<file path="src/rtl/tmr_fault_manager_if.sv">
// Control/status bundle between the TMR supervisor and its host.
// The host drives commands and voter flags; the supervisor drives enables and status.
interface tmr_fault_manager_if #(
    parameter int CNT_W = 4
);
    logic                 start;
    logic                 stop;
    logic                 clear;
    logic [2:0]           fault_vec;
    logic                 no_majority;
    logic                 run_en;
    logic [2:0]           resync;
    logic [2:0]           replica_ok;
    logic [3*CNT_W-1:0]   err_cnt;
    logic [2:0]           state;
    logic                 alarm;

    modport master (
        output start, stop, clear, fault_vec, no_majority,
        input  run_en, resync, replica_ok, err_cnt, state, alarm
    );

    modport slave (
        input  start, stop, clear, fault_vec, no_majority,
        output run_en, resync, replica_ok, err_cnt, state, alarm
    );
endinterface

</file>
<file path="src/rtl/tmr_fault_manager.sv">
// Supervisor for a triple-redundant counter: gates counting, sequences resyncs,
// keeps leaky per-replica error history and retires chronic offenders.
module tmr_fault_manager #(
    parameter int CNT_W       = 4,
    parameter int MAX_ERR     = 3,
    parameter int RESYNC_CYC  = 2,
    parameter int LEAK_PERIOD = 64
) (
    input logic               clk,
    input logic               rst,
    tmr_fault_manager_if.slave bus
);
    typedef enum logic [2:0] {
        IDLE     = 3'd0,
        RUN      = 3'd1,
        RESYNC   = 3'd2,
        DEGRADED = 3'd3,
        HALT     = 3'd4
    } state_t;

    localparam int LW = (LEAK_PERIOD > 1) ? $clog2(LEAK_PERIOD) : 1;

    state_t                  st;
    logic                    run_en_q;
    logic [2:0]              resync_q;
    logic [2:0]              ok_q;
    logic [2:0][CNT_W-1:0]   err_q;
    logic                    alarm_q;
    logic [LW-1:0]           leak_q;
    logic [3:0]              hold_q;

    logic [2:0]              mf;
    logic [2:0]              keep;
    logic [1:0]              n_keep;
    logic [2:0][CNT_W-1:0]   err_inc;
    logic [2:0][CNT_W-1:0]   err_dec;

    // Retired replicas never count as faulty, so their flags are masked out.
    always_comb begin
        mf = bus.fault_vec & ok_q;
        for (int i = 0; i < 3; i++) begin
            err_inc[i] = (mf[i] && (err_q[i] != '1)) ?
                         err_q[i] + CNT_W'(1) : err_q[i];
            err_dec[i] = (err_q[i] != '0) ?
                         err_q[i] - CNT_W'(1) : err_q[i];
            keep[i]    = ok_q[i] && (int'(err_q[i]) < MAX_ERR);
        end
        n_keep = 2'(keep[0]) + 2'(keep[1]) + 2'(keep[2]);
    end

    always_ff @(posedge clk or posedge rst) begin
        if (rst) begin
            st       <= IDLE;
            run_en_q <= 1'b0;
            resync_q <= 3'b000;
            ok_q     <= 3'b111;
            err_q    <= '0;
            alarm_q  <= 1'b0;
            leak_q   <= '0;
            hold_q   <= '0;
        end else begin
            unique case (st)
                IDLE: begin
                    if (bus.start) begin
                        st       <= RUN;
                        run_en_q <= 1'b1;
                    end
                end
                RUN: begin
                    if (bus.no_majority) begin
                        st       <= HALT;
                        run_en_q <= 1'b0;
                        alarm_q  <= 1'b1;
                        leak_q   <= '0;
                    end else if (|mf) begin
                        st       <= RESYNC;
                        run_en_q <= 1'b0;
                        resync_q <= mf;
                        err_q    <= err_inc;
                        hold_q   <= 4'(RESYNC_CYC - 1);
                        leak_q   <= '0;
                    end else if (bus.stop) begin
                        st       <= IDLE;
                        run_en_q <= 1'b0;
                        leak_q   <= '0;
                    end else if (leak_q == LW'(LEAK_PERIOD - 1)) begin
                        err_q    <= err_dec;
                        leak_q   <= '0;
                    end else begin
                        leak_q   <= leak_q + LW'(1);
                    end
                end
                RESYNC: begin
                    if (hold_q != 4'd0) begin
                        hold_q <= hold_q - 4'd1;
                    end else begin
                        resync_q <= 3'b000;
                        ok_q     <= keep;
                        if (n_keep == 2'd3) begin
                            st       <= RUN;
                            run_en_q <= 1'b1;
                        end else if (n_keep == 2'd2) begin
                            st       <= DEGRADED;
                            run_en_q <= 1'b1;
                        end else begin
                            st       <= HALT;
                            alarm_q  <= 1'b1;
                        end
                    end
                end
                DEGRADED: begin
                    // Two voters cannot settle a disagreement.
                    if ((|mf) || bus.no_majority) begin
                        st       <= HALT;
                        run_en_q <= 1'b0;
                        alarm_q  <= 1'b1;
                    end else if (bus.stop) begin
                        st       <= IDLE;
                        run_en_q <= 1'b0;
                    end
                end
                HALT: begin
                    if (bus.clear) begin
                        st      <= IDLE;
                        alarm_q <= 1'b0;
                        err_q   <= '0;
                        ok_q    <= 3'b111;
                    end
                end
                default: begin
                    st       <= IDLE;
                    run_en_q <= 1'b0;
                    resync_q <= 3'b000;
                end
            endcase
        end
    end

    assign bus.state      = st;
    assign bus.run_en     = run_en_q;
    assign bus.resync     = resync_q;
    assign bus.replica_ok = ok_q;
    assign bus.err_cnt    = err_q;
    assign bus.alarm      = alarm_q;
endmodule
</file>
<file path="src/flat_wrapper.sv">
// flat-port wrapper written by rule: the top's interface ports become plain ports
module tmr_fault_manager_flat 
#(
    parameter int CNT_W       = 4,
    parameter int MAX_ERR     = 3,
    parameter int RESYNC_CYC  = 2,
    parameter int LEAK_PERIOD = 64
)
  (clk, rst, bus_start, bus_stop, bus_clear, bus_fault_vec, bus_no_majority, bus_run_en, bus_resync, bus_replica_ok, bus_err_cnt, bus_state, bus_alarm);
  tmr_fault_manager_if #(.CNT_W(CNT_W)) bus_i ();
  input logic clk;
  input logic rst;
  input wire logic [$bits(bus_i.start)-1:0] bus_start;
  input wire logic [$bits(bus_i.stop)-1:0] bus_stop;
  input wire logic [$bits(bus_i.clear)-1:0] bus_clear;
  input wire logic [$bits(bus_i.fault_vec)-1:0] bus_fault_vec;
  input wire logic [$bits(bus_i.no_majority)-1:0] bus_no_majority;
  output wire logic [$bits(bus_i.run_en)-1:0] bus_run_en;
  output wire logic [$bits(bus_i.resync)-1:0] bus_resync;
  output wire logic [$bits(bus_i.replica_ok)-1:0] bus_replica_ok;
  output wire logic [$bits(bus_i.err_cnt)-1:0] bus_err_cnt;
  output wire logic [$bits(bus_i.state)-1:0] bus_state;
  output wire logic [$bits(bus_i.alarm)-1:0] bus_alarm;
  assign bus_i.start = bus_start;
  assign bus_i.stop = bus_stop;
  assign bus_i.clear = bus_clear;
  assign bus_i.fault_vec = bus_fault_vec;
  assign bus_i.no_majority = bus_no_majority;
  assign bus_run_en = bus_i.run_en;
  assign bus_resync = bus_i.resync;
  assign bus_replica_ok = bus_i.replica_ok;
  assign bus_err_cnt = bus_i.err_cnt;
  assign bus_state = bus_i.state;
  assign bus_alarm = bus_i.alarm;
  tmr_fault_manager #(.CNT_W(CNT_W), .MAX_ERR(MAX_ERR), .RESYNC_CYC(RESYNC_CYC), .LEAK_PERIOD(LEAK_PERIOD)) u_core (.clk(clk), .rst(rst), .bus(bus_i));
endmodule
</file>
<file path="config.mk">
export PLATFORM = asap7
export DESIGN_NAME = tmr_fault_manager_flat
export DESIGN_NICKNAME = d
export VERILOG_FILES = /design/src/rtl/tmr_fault_manager_if.sv /design/src/rtl/tmr_fault_manager.sv /design/src/flat_wrapper.sv
export SDC_FILE = /design/constraint.sdc
export NUM_CORES = 1
export LEC_CHECK = 0
export BUFFER_PORTS_ARGS = -buffer_cell BUFx4_ASAP7_75t_R
export CELL_PAD_IN_SITES_DETAIL_PLACEMENT = 1
export CELL_PAD_IN_SITES_GLOBAL_PLACEMENT = 2
export CORE_MARGIN = 1
export CORE_UTILIZATION = 40
export CORNER = BC
export CTS_CLUSTER_SIZE = 30
export DETAILED_ROUTE_END_ITERATION = 16
export GPL_TIMING_DRIVEN = 0
export PLACE_DENSITY = 0.9
export REMOVE_ABC_BUFFERS = 1
export SETUP_SLACK_MARGIN = 2.0
export SLEW_MARGIN = 0
export SYNTH_ARGS = -nofsm -noshare
export SYNTH_HDL_FRONTEND = slang
export SYNTH_SLANG_ARGS = --single-unit
</file>
<file path="constraint.sdc">
# times in ps, capacitances in fF
create_clock -name clk -period 320 [get_ports clk]
set_input_delay 80 -clock clk [delete_from_list [all_inputs] [get_ports clk]]
set_output_delay 80 -clock clk [all_outputs]
set_load 0.5 [all_outputs]
</file>
# ---- After elaboration in Yosys (flattened, before gate mapping)
# Cells that the tools add are included.
dict set report totals {
  in_bits 9
  word_cells 135
  out_inout_bits 23
  regBits 33
}
dict set report classes {
  n_reduce_logical 27
  n_eq_ne 29
  n_mux 53
  n_bitwise 3
  addsub 10
  n_lt_le_gt_ge 3
}
# operator n
set ops {}
lappend ops {{$mux 12} 5}
lappend ops {{$mux 3} 14}
lappend ops {{$mux 4} 9}
lappend ops {{$reduce_and 7->1} 4}
lappend ops {{$mux 6} 4}
lappend ops {{$pmux 12 s2} 1}
lappend ops {{$reduce_bool 4->1} 5}
lappend ops {{$sub 4x1->4 const B} 4}
lappend ops {{$ne 3x1->1 const B} 5}
lappend ops {{$pmux 3 s5} 1}
lappend ops {{$mux 1} 14}
lappend ops {{$ne 2x2->1 const B} 7}
lappend ops {{$add 4x1->4 const B} 3}
lappend ops {{$lt 4x2->1 const B} 3}
lappend ops {{$ne 3x2->1 const B} 4}
lappend ops {{$ne 4x4->1 const B} 3}
lappend ops {{$reduce_and 4->1} 3}
lappend ops {{$pmux 3 s3} 1}
lappend ops {{$pmux 4 s2} 1}
lappend ops {{$add 6x1->6 const B} 1}
lappend ops {{$eq 3x2->1 const B} 2}
lappend ops {{$eq 6x6->1 const B} 1}
lappend ops {{$logic_and 1x1->1} 6}
lappend ops {{$ne 2x1->1 const B} 3}
lappend ops {{15 further kinds} 21}

# ---- Longest topological paths before layout
# Gate-level depths: netlist of run 1.
dict set report logic_depth {
  word_depth 9
  ltp_mapped 9
  mapped_depth_nobuf 8
}

# ---- Worst setup path before layout of run 1
# No wires, ideal clock.
dict set report synth_timing {
  kind {input port to flip-flop}
  start {input port bus_fault_vec[1]}
  end {register u_core.err_q (netlist bit u_core.bus.err_cnt[10])}
  arrival_time_ps 226.0
  path_stages 8
  setup_slack_ps 79.4
  setup_time_ps 14.6
  t_required_ps 305.4
  path_buffers 2
  cell_sequence {AO222x2 -> BUFx6f -> INVx6 -> BUFx6f -> FAx1 -> XNOR2x2 -> AND4x1 -> AO21x2}
}
dict set report synth_via {
  elab_chain_len 5
  word_cells_on_any_way 10
  cone_classes {eq/ne: 4; mux: 3; bitwise: 1; reduce/logical: 2}
}
# item line_no
set synth_lines {}
lappend synth_lines {{start, declared} flat_wrapper.sv:16} ;# input wire logic [$bits(bus_i.fault_vec)-1:0] bus_fault_vec;
lappend synth_lines {{$and 3x3->3 (*)} tmr_fault_manager.sv:40} ;# mf = bus.fault_vec & ok_q;
lappend synth_lines {{$reduce_or 3->1 (*)} tmr_fault_manager.sv:75} ;# end else if (|mf) begin
lappend synth_lines {{$mux 12} tmr_fault_manager.sv:75}
lappend synth_lines {{$mux 12} tmr_fault_manager.sv:70} ;# if (bus.no_majority) begin
lappend synth_lines {{$pmux 12 s2} tmr_fault_manager.sv:62} ;# unique case (st)
lappend synth_lines {{end signal, assigned} tmr_fault_manager.sv:79} ;# err_q <= err_inc;
lappend synth_lines {{end signal, assigned} tmr_fault_manager.sv:87} ;# err_q <= err_dec;
lappend synth_lines {{end, declared} tmr_fault_manager.sv:27} ;# logic [2:0][CNT_W-1:0] err_q;
# Every way passes the cells marked *; elsewhere a longest branch is shown, timed or not. The select of a mux whose other input is x is not followed.
# A chain may end at the register's enable or synchronous reset.

# ---- Final worst setup path of run 1
dict set report layout_timing {
  start {register u_core.st[2], in the netlist u_core.bus.state[2]}
  end {register u_core.err_q (netlist bit u_core.bus.err_cnt[10])}
}
dict set report layout_via {
  elab_chain_len 3
  word_cells_on_any_way 11
  cone_classes {eq/ne: 8; mux: 1; reduce/logical: 2}
}
# item line_no
set layout_lines {}
lappend layout_lines {{start, declared} tmr_fault_manager.sv:23} ;# state_t st;
lappend layout_lines {{start signal, assigned} tmr_fault_manager.sv:53} ;# st <= IDLE;
lappend layout_lines {{start signal, assigned} tmr_fault_manager.sv:65} ;# st <= RUN;
lappend layout_lines {{start signal, assigned} tmr_fault_manager.sv:71} ;# st <= HALT;
lappend layout_lines {{$eq 3x1->1 or $eq 3x3->1 (tied branches)} tmr_fault_manager.sv:62}
lappend layout_lines {{$ne 3x2->1 (no line), or another cell as far along} -}
lappend layout_lines {{$reduce_and 7->1 (no line)} -}
# Several ways; a longest one is shown, not always the timed one.

==> metrics.txt, run 1 <==
max-slew violation total from the final report=0; Synthesis Warnings=1; final worst setup slack=around 34 ps; Boundary Pins=32; count of nets after finishing=~320; CTS tree=built; worst min path class=reg2reg; HPWL reported at the end of detailed placement=roughly 520 µm; top area cells in the synthesized netlist=DFFASRHQNx1_ASAP7_75t_R, AO21x1_ASAP7_75t_R, OAI21x1_ASAP7_75t_R, INVx1_ASAP7_75t_R, OA21x2_ASAP7_75t_R; highest fanout seen on the critical path=18; worst skew pair latency=approximately 37 ps; vias in the first global route=~2400; Post-Syn Area=33.55 µm²; global-route wire length before repair=1136 µm; normalized max-slew margin=~32%; leakage=around 0.021 µW; actual transition at the worst max-transition pin=216.7 ps; core box area=81.31 µm²; area growth from synthesis to layout=17.38%; height of the chip=11.16 µm; pre-CTS setup slack=roughly 31 ps; path type of the worst setup path=reg2reg; setup TNS=0 ps; launch point of the worst hold path=u_core.hold_q[3]; Max VDD drop=approximately 5200 µV; delay of the slowest cell on the worst path=slightly below 80 ps; CTS-repair resized insts=0; number of storage elements in the synthesis netlist=33; Hold Buf Count CTS=0; pin count of the biggest net entering global routing=34; critical register-to-register path startpoint=u_core.bus.state[2]; share of Yosys cell area claimed by the top area cell type=between 30% and 40%; initial core utilization=roughly 41%; fill cell instance count of the final layout=approximately 560; root cell of the clock tree=BUFx2_ASAP7_75t_R; worst hold path endpoint=u_core.hold_q[3]; core occupancy in the finished layout=48.43%; routability congestion estimate from global placement=0.5154; most instantiated flip-flop cell in the synthesis netlist=DFFASRHQNx1_ASAP7_75t_R; count of cell types in the netlist=42; Clock Sink Count=33; worst hold-check slack=just over 40 ps; Max Freq=about 3.5 GHz; total iterations of the first detailed-routing run=4; leading cell types in the layout, fill and taps excluded=DFFASRHQNx1_ASAP7_75t_R, TIEHIx1_ASAP7_75t_R, BUFx4_ASAP7_75t_R; Via Count=between 2000 and 3000; library cell with the largest summed area after synthesis=DFFASRHQNx1_ASAP7_75t_R; aggregate routed wire length=712 µm; CTS Buf Count=5; number of remaining DRC errors=0; global routing usage summed across all routing layers=around 7.1%; number of cells on the worst hold path=1; PD cells=between 20000 and 25000 nW/µm²; remaining global-route overflow=0; cell row count=33; final worst clock skew=approximately 3.2 ps; Post-synth ARST share=between 90% and 100%; horizontal die dimension=11.16 µm; total die area=124.5 µm²; run status=finished clean; RSZ-0062 raised after global routing=no; total of endpoints with negative setup slack in the final report=0; reg-to-reg endpoint=u_core.bus.err_cnt[10]; quantity of I/O buffers inserted on ports=31; Post-CTS Setup Bufs=0; share of synthesized area occupied by flip-flops and latches=a little under two fifths; Critical Path AT=310 ps; gate count after technology mapping=between 200 and 250; standard cell area after detailed placement=~39 µm²; list of cells traversed by the critical path=INVx2, OR3x1, AO221x1, AND3x1, AND4x1, AO21x2; critical path's slowest cell=DFFASRHQNx1_ASAP7_75t_R; path depth of the worst reg2reg path=6; H-tree depth=2; average wire per cell in the routed design=1.919 µm; number of DRC markers after the initial detailed-route iteration=just over 80; fraction of layout instances using a drive strength above 1=between 20% and 30%; Max-Cap Viols=0; Antenna Violating Nets Remaining=0; Synth Area per Inst=about 0.13 µm²; Critical Path Source Type=flip-flop; Final min period=about 290 ps; deepest clock path buffer count=2; final hold violations=0; finished layout cell area=between 30 and 40 µm²; Clk pin slew, worst setup/hold paths=approximately 22 ps; required time of the worst setup path=344 ps; diode count=0; vias per cell=6.903; post-route clock period utilization=a little under 90%; internal reg-to-reg setup slack=roughly 34 ps; Setup crit end kind=flip-flop
[stage by stage]
step / instances / total power, µW
floorplan: 267 / 754.4
global placement: 364 / 886.6
detailed placement: 364 / 894.2
CTS: 371 / 982.1
global route: 371 / 1019
finish: 371 / 978.8
[registers in the layout, summed over array words and instances, names as in the netlist]
name,cells
u_core.bus.resync,3
u_core.bus.run_en,1
u_core.bus.alarm,1
u_core.bus.replica_ok,3
u_core.bus.err_cnt,12
u_core.bus.state,3
u_core.hold_q,4
u_core.leak_q,6
[power by group]
part / switching (µW) / leakage (µW) / total, µW / internal [µW]
sequential: 95.5 / 0.00376 / 320 / 224
combinational: 274 / 0.0164 / 569 / 295
clock: 50.6 / 0.000413 / 89.6 / 39.1
[final cells by class]
cell class | count | area [µm²] | share of cell area (%)
multi-input combinational | 166 | 17.99 | 45.69
inverter | 35 | 1.735 | 4.406
tie | 33 | 1.443 | 3.665
sequential | 33 | 12.51 | 31.77
timing repair buffer | 31 | 3.164 | 8.034
tap | 66 | 1.925 | 4.887
clock buffer | 7 | 0.6124 | 1.555
[how the worst max path moves through the flow]
stage / start / to / cells past startpoint
final: u_core.bus.state[2] / u_core.bus.err_cnt[10] / 6
after global routing: u_core.bus.state[2] / u_core.bus.err_cnt[10] / 6
after CTS: u_core.bus.state[2] / u_core.bus.err_cnt[10] / 6
after detailed placement: bus_fault_vec[1] / u_core.bus.err_cnt[10] / 7
after global placement: bus_fault_vec[1] / u_core.bus.err_cnt[10] / 7
after floorplan: bus_fault_vec[1] / u_core.bus.err_cnt[10] / 6
[worst max-delay path, delay by kind of cell (launching register included)]
family / cells / cell delay (ps)
AOI/OAI and AO/OA: 2 / 42
buffers and inverters: 1 / 22
DFF: 1 / 78
and+or+nand+nor: 3 / 123
[metal layers]
layer,vias to the layer above,GRT usage [%],wire length (µm)
M1,951,-,-
M2,1476,15.45,277
M3,108,15.28,367
M4,26,2.123,47
M5,0,1.628,20
M6,0,0,0
M7,-,0,0
[kinds of logic (layout without fill, tap and decap cells)]
group / Yosys count / count (layout) / share of synthesized area, %
flops: 33 / 33 / 37.29
xor+xnor: 5 / 5 / 2.434
simple gates: 85 / 85 / 24.47
fa+ha+maj: 3 / 3 / 1.825
buf+inv: 49 / 73 / 8.953
compound gates: 73 / 73 / 24.90
other cells: 1 / 33 / 0.1304
[synth_stat cells, drive strengths merged, types with 2 or more instances]
master and instances:
OR2 6, OR5 2, FA 3, AOI21 5
AO221 2, XNOR2 3, AOI211 2, NOR3 4
AO22 3, INV 35, OAI21 11, OA21 12
XOR2 2, BUF 14, DFFASRHQN 33, AND5 6
NAND2 13, AND2 8, NOR2 7, OR3 15
AND3 9, OA211 6, AOI22 3, OR4 6
AO21 23, AND4 9
Note: power is estimated with default switching activity, not from simulation.
==> run 2, diff against run 1 <==
RECOVER_POWER = 100   (was not set)
==> run 2 against run 1 <==
  * Global-route usage is the same
  * Sequential cell count is the same
  * Combinational power is essentially flat
  * Wire length shrank 0.14%
  * Register-to-register slack lost 9 ps
  * Worst hold slack is the same
  * Design area shrank 0.19%
  * Maximum frequency shrank 3.0%
  * Die area is the same
  * Worst setup slack lost 8.8 ps
  * Core utilization shrank 0.090 points
  * Non-clock buffer count is the same
==> metrics.txt, run 2 (same netlist as run 1, synthesis figures left out) <==
pin count of the biggest net entering global routing=34 (unchanged); leakage=0.02045 µW (-0.52%); H-tree depth=2 (unchanged); post-route clock period utilization=92.25% (+2.8 points); Hold Buf Count CTS=0 (unchanged); CTS Buf Count=5 (unchanged); overall power=976.5 µW (-0.23%); number of remaining DRC errors=0 (unchanged); PD cells=24840 nW/µm² (about the same); Final min period=295.2 ps (+8.825 ps); standard cell area after detailed placement=38.77 µm² (unchanged); final worst clock skew=3.252 ps (+0.002950 ps); number of DRC markers after the initial detailed-route iteration=86 (+3.6%); count of nets after finishing=317 (unchanged); global-route wire length before repair=1136 µm (unchanged); Setup crit end kind=flip-flop; M2 GRT Util=15.45% (unchanged); Max Freq=3.388 GHz (-3.0%); fraction of M4 tracks used by global routing=2.123% (unchanged); total die area=124.5 µm² (unchanged); Net Sw Frac=42.93% (about the same); finished layout cell area=39.31 µm² (-0.19%); Clock Sink Count=33 (unchanged); Critical Path AT=319 ps (+9 ps); Critical Path Source Type=flip-flop; actual transition at the worst max-transition pin=216.6 ps (-0.09988 ps); worst skew pair latency=37 ps (about the same); global routing usage summed across all routing layers=7.137% (unchanged); required time of the worst setup path=344 ps (about the same); CTS tree=built; placed cell count=364 (unchanged); sequential share of power=32.6% (about the same); routability congestion estimate from global placement=0.5154 (unchanged); core occupancy in the finished layout=48.34% (-0.090 points); final instance count without filler cells=371 (unchanged); highest fanout seen on the critical path=18 (unchanged); Max VDD drop=5216 µV (-0.13%); power share of the combinational group=58.2% (about the same); Clk pin slew, worst setup/hold paths=22 ps (about the same); vias per cell=6.898 (about the same); worst min path class=reg2reg; cell internal power dissipation=557.3 µW (-0.21%); net switching component of the power=419.3 µW (-0.25%); aggregate routed wire length=711 µm (-0.14%); total iterations of the first detailed-routing run=4 (unchanged); fraction of layout instances using a drive strength above 1=27.87% (-1.6 points); Via Count=2559 (-0.078%); remaining global-route overflow=0 (unchanged); horizontal die dimension=11.16 µm (unchanged); max-slew violation total from the final report=0 (unchanged); routed length on M2=277 µm (unchanged); Antenna Violating Nets Remaining=0 (unchanged); Boundary Pins=32 (unchanged); deepest clock path buffer count=2 (unchanged); root cell of the clock tree=BUFx2_ASAP7_75t_R; total of endpoints with negative setup slack in the final report=0 (unchanged); HPWL reported at the end of detailed placement=520 µm (unchanged); quantity of I/O buffers inserted on ports=31 (unchanged); height of the chip=11.16 µm (unchanged); RSZ-0062 raised after global routing=no; GRT busiest layer=M2; leading cell types in the layout, fill and taps excluded=DFFASRHQNx1_ASAP7_75t_R, TIEHIx1_ASAP7_75t_R, INVx1_ASAP7_75t_R, BUFx4_ASAP7_75t_R, AO21x1_ASAP7_75t_R; setup TNS=0 ps (unchanged); final hold violations=0 (unchanged); diode count=0 (unchanged); CTS-repair resized insts=0 (unchanged); run status=finished clean; M3 Resource Use GR=15.28% (unchanged); area growth from synthesis to layout=17.17%; path type of the worst setup path=reg2reg; Routed M3 length=367 µm (unchanged); Largest register FFs=12 (unchanged); initial core utilization=41.26% (unchanged); M4 WL=46 µm (-2.1%); normalized max-slew margin=32.30% (about the same); clock group share of total power=9.2% (about the same); vias in the first global route=2424 (unchanged); Max-Cap Viols=0 (unchanged); core box area=81.31 µm² (unchanged); average wire per cell in the routed design=1.916 µm (-0.14%); cell row count=33 (unchanged); Post-CTS Setup Bufs=0 (unchanged)
run 2: cell count changes in the layout (fill, tap and decap cells not counted):
cell,change
AND3x1_ASAP7_75t_R,+1
AND3x2_ASAP7_75t_R,-1
INVx1_ASAP7_75t_R,+3
INVx2_ASAP7_75t_R,-3
OR3x1_ASAP7_75t_R,+1
OR3x2_ASAP7_75t_R,-1
run 2: area by class of cell:
class	instances	area, µm²
Timing Repair Buffer	31	3.164
Fill cell	560	42.01
Tap cell	66	1.925
Sequential cell	33	12.51
Tie cell	33	1.443
Multi-Input combinational cell	166	17.96
Clock buffer	7	0.6124
Inverter	35	1.691
run 2: path summary, 6_finish.rpt:
check,startpoint,endpoint,slack [ps],depth (start not counted)
worst max-delay path,u_core.bus.state[2],u_core.bus.err_cnt[10],25,6
worst min register to register,u_core.hold_q[3],u_core.hold_q[3],41,1
worst min-delay path,u_core.hold_q[3],u_core.hold_q[3],41,1
max in group asynchronous,rst,u_core.bus.replica_ok[2],146,2
min in group asynchronous,rst,u_core.leak_q[2],101,2
worst max register to register,u_core.bus.state[2],u_core.bus.err_cnt[10],25,6
run 2: routing by layer:
layer	share of wire, %	vias to the layer above
M1	-	951
M2	39	1476
M3	52	106
M4	6.5	26
M5	2.8	0
M6	0	0
M7	0	-
run 2: critical path, stage by stage (launching register included):
cell and delay, ps:
DFFASRHQNx1_ASAP7_75t_R 77, INVx1_ASAP7_75t_R 31, OR3x1_ASAP7_75t_R 55, AO221x1_ASAP7_75t_R 30, AND3x1_ASAP7_75t_R 42, AND4x1_ASAP7_75t_R 28
AO21x2_ASAP7_75t_R 13
run 2: metrics by stage:
| stage | setup slack, ps | hold slack (ps) |
|---|---|---|
| 3_3_place_gp | 32.08 | 39.88 |
| 6_report | 24.80 | 40.96 |
| 3_5_place_dp | 31.36 | 40.70 |
| 4_1_cts | 36.46 | 40.88 |
| 5_1_grt | 18.05 | 42.57 |
| 2_1_floorplan | 64.08 | 38.28 |
run 2: power groups by stage:
stage	clock (µW)	sequential, µW	combinational [µW]
floorplan	0	312	443
global placement	0	323	564
detailed placement	0	324	570
CTS	91.3	320	571
global route	97.1	325	594
finish	89.8	319	568
==> run 3, diff against run 2 <==
ABC_AREA = 1   (was not set)
==> run 3 against run 2 <==
  * First-iteration DRC count decreased by 30%
  * Wire length decreased by 5.1%
  * Power increased by 17%
  * Sequential cell count unchanged
  * Combinational power increased by 30%
  * Non-clock buffer count unchanged
  * Clock power increased by 36%
  * Design area increased by 5.3%
  * Worst setup slack improved by 12 ps
  * Clock skew increased by 0.53 ps
  * Sequential power decreased by 12%
  * Critical path type unchanged
  * Critical endpoint unchanged
  * Largest cell class unchanged
  * Largest power group unchanged
==> metrics.txt, run 3 <==
number of storage elements in the synthesis netlist=33 (unchanged); CTS tree=built; number of remaining DRC errors=0 (unchanged); Final min period=283.3 ps (-11.91 ps); H-tree depth=2 (unchanged); Antenna Violating Nets Remaining=0 (unchanged); final hold violations=0 (unchanged); combined buffer and inverter count along the critical path=1 (unchanged); routed length on M2=276 µm (-0.36%); post-route clock period utilization=88.53% (-3.7 points); core box area=85.76 µm² (+5.5%); Critical Path Source Type=flip-flop; count of cell types in the netlist=33 (-21%); root cell of the clock tree=BUFx2_ASAP7_75t_R; worst skew pair latency=39 ps (+2 ps); reg-to-reg endpoint=u_core.bus.err_cnt[10]; quantity of I/O buffers inserted on ports=31 (unchanged); Hold Buf Count CTS=0 (unchanged); setup TNS=0 ps (unchanged); most instantiated flip-flop cell in the synthesis netlist=DFFASRHQNx1_ASAP7_75t_R; Synthesis Warnings=1 (unchanged); M4 WL=39 µm (-15%); Max Freq=3.530 GHz (+4.2%); worst hold path endpoint=u_core.hold_q[1]; fill cell instance count of the final layout=630 (+13%); fraction of layout instances using a drive strength above 1=22.65% (-5.2 points); required time of the worst setup path=344 ps (about the same); highest fanout seen on the critical path=12 (-6); Post-Syn Area=35.30 µm² (+5.2%); global routing usage summed across all routing layers=7.001% (-0.14 points); deepest clock path buffer count=2 (unchanged); Max VDD drop=4151 µV (-20%); Clock Sink Count=33 (unchanged); Routed M3 length=336 µm (-8.4%); global-route wire length before repair=1132 µm (-0.35%); leading cell types in the layout, fill and taps excluded=INVx1_ASAP7_75t_R, NAND2x1_ASAP7_75t_R, DFFASRHQNx1_ASAP7_75t_R, TIEHIx1_ASAP7_75t_R, BUFx4_ASAP7_75t_R; diode count=0 (unchanged); Largest register FFs=12 (unchanged); Setup crit end kind=flip-flop; Post-synth ARST share=100.0% (unchanged); library cell with the largest summed area after synthesis=DFFASRHQNx1_ASAP7_75t_R; standard cell area after detailed placement=41.19 µm² (+6.2%); vias in the first global route=2426 (+0.083%); gate count after technology mapping=274 (+10%); normalized max-slew margin=29.76% (-2.5 points); CTS-repair resized insts=0 (unchanged); routability congestion estimate from global placement=0.5264 (+2.1%); delay of the slowest cell on the worst path=60 ps (-17 ps); count of nets after finishing=351 (+11%); launch point of the worst hold path=u_core.hold_q[1]; critical path's slowest cell=NAND3x1_ASAP7_75t_R; Max-Cap Viols=0 (unchanged); Clk pin slew, worst setup/hold paths=24 ps (+2 ps); leading cell type in the layout, fill and taps excluded=INVx1_ASAP7_75t_R; cell seen most often among critical-path stages=NAND2x1_ASAP7_75t_R; number of cells on the worst hold path=1 (unchanged); PD cells=27620 nW/µm² (+11%); path type of the worst setup path=reg2reg; path depth of the worst reg2reg path=9 (+3); Critical Path AT=307 ps (-12 ps); total of endpoints with negative setup slack in the final report=0 (unchanged); share of Yosys cell area claimed by the top area cell type=35.44% (-1.8 points); total die area=129.8 µm² (+4.3%); number of DRC markers after the initial detailed-route iteration=60 (-30%); horizontal die dimension=11.39 µm (+2.1%); overall power=1144 µW (+17%); FF/Latch Area=12.51 µm² (unchanged); height of the chip=11.39 µm (+2.1%); leading post-synthesis cells by instance count=INVx1_ASAP7_75t_R, NAND2x1_ASAP7_75t_R, DFFASRHQNx1_ASAP7_75t_R; Synth Area per Inst=0.1288 µm² (-4.4%); average wire per cell in the routed design=1.654 µm (-14%); worst min path class=reg2reg; remaining global-route overflow=0 (unchanged); top-count cell post-synth=INVx1_ASAP7_75t_R; kind of cell with the highest combined delay on the critical path=simple AND/OR/NAND/NOR gates; Boundary Pins=32 (unchanged); run status=finished clean; leakage=0.02102 µW (+2.8%); Via Count=2416 (-5.6%); critical register-to-register path startpoint=u_core.bus.replica_ok[0]; actual transition at the worst max-transition pin=224.8 ps (+8.115 ps); list of cells traversed by the critical path=INVx1, NAND2x1, NAND3x1, NOR2x1, AOI21x1, NAND2x1, NOR2x2, NAND2x1, OAI21x1; pin count of the biggest net entering global routing=34 (unchanged); finished layout cell area=41.41 µm² (+5.3%); max-slew violation total from the final report=0 (unchanged); aggregate routed wire length=675 µm (-5.1%); top area cells in the synthesized netlist=DFFASRHQNx1_ASAP7_75t_R, NAND2x1_ASAP7_75t_R, AO21x1_ASAP7_75t_R, NOR2x1_ASAP7_75t_R, OAI21x1_ASAP7_75t_R; share of synthesized area occupied by flip-flops and latches=35.44% (-1.8 points); internal reg-to-reg setup slack=37 ps (+12 ps); vias per cell=5.922 (-14%); initial core utilization=41.16% (-0.10 points); HPWL reported at the end of detailed placement=535.2 µm (+2.9%); Post-CTS Setup Bufs=0 (unchanged); cell row count=34 (+3.0%); RSZ-0062 raised after global routing=no; multi-input combinational cell area=18.94 µm² (+5.4%); area growth from synthesis to layout=17.31%; CTS Buf Count=5 (unchanged); final worst clock skew=3.779 ps (+0.5262 ps); total iterations of the first detailed-routing run=3 (-1)
==> run 3: changes by cell type after synthesis, sizes merged, moves of 8 or more <==
cell / previous run / this run
OR3: 15 / 0
BUF: 14 / 5
NOR2: 7 / 27
INV: 35 / 53
NAND2: 13 / 42
AND4: 9 / 1
==> run 3: layout make-up <==
cell class	instances	share of cell area [%]
tie	33	3.486
inverter	53	5.951
multi-input combinational	182	45.74
tap	68	4.789
sequential	33	30.21
timing repair buffer	31	7.641
clock buffer	8	2.183
==> run 3: cells by family (layout without fill, tap and decap cells) <==
family	after synthesis	after routing	synth area share, %
AO/OA/AOI/OAI	64	64	19.58
AND/OR/NAND/NOR	110	110	31.68
other	1	33	0.1239
buffers and inverters	58	92	9.170
XOR/XNOR	5	5	2.272
adder cells (fa/ha/maj)	3	3	1.735
flip-flops	33	33	35.44
==> run 3: worst register-to-register path, stage by stage, from the launching register on <==
cell,delay [ps]
DFFASRHQNx1_ASAP7_75t_R,45
INVx1_ASAP7_75t_R,16
NAND2x1_ASAP7_75t_R,20
NAND3x1_ASAP7_75t_R,61
NOR2x1_ASAP7_75t_R,43
AOI21x1_ASAP7_75t_R,26
NAND2x1_ASAP7_75t_R,14
NOR2x2_ASAP7_75t_R,12
NAND2x1_ASAP7_75t_R,17
OAI21x1_ASAP7_75t_R,16
==> run 3: worst max-delay path by stage <==
stage,from,end,slack (ps),cells after the start
floorplan,u_core.bus.err_cnt[0],u_core.bus.alarm,73,10
global placement,bus_fault_vec[1],u_core.bus.err_cnt[10],52,9
detailed placement,bus_fault_vec[1],u_core.bus.err_cnt[10],51,9
CTS,u_core.bus.err_cnt[0],u_core.bus.alarm,48,10
global route,u_core.bus.replica_ok[0],u_core.bus.err_cnt[10],26,9
finish,u_core.bus.replica_ok[0],u_core.bus.err_cnt[10],37,9
==> run 3: metrics by stage <==
step | instances | hold slack (ps) | util (%) | setup slack (ps)
final | 408 | 37.11 | 48.28 | 36.71
after global routing | 408 | 38.93 | 48.28 | 25.80
after CTS | 408 | 37.35 | 49.08 | 48.30
after detailed placement | 400 | 37.00 | 48.03 | 51.48
after global placement | 400 | 36.02 | 48.03 | 52.37
after floorplan | 301 | 35.09 | - | 73.47
==> run 3: power breakdown <==
| part | total, µW | internal (µW) | switching [µW] |
|---|---|---|---|
| registers | 282 | 214 | 68.6 |
| clock network | 122 | 67.0 | 54.8 |
| logic | 739 | 329 | 410 |
==> run 3: routing by layer <==
metal	GRT usage [%]	part of all wire, %	vias up
M7	0	0	-
M2	15.98	41	1356
M3	14.01	50	75
M1	-	-	961
M5	2.086	3.4	0
M4	2.076	5.8	24
M6	0	0	0
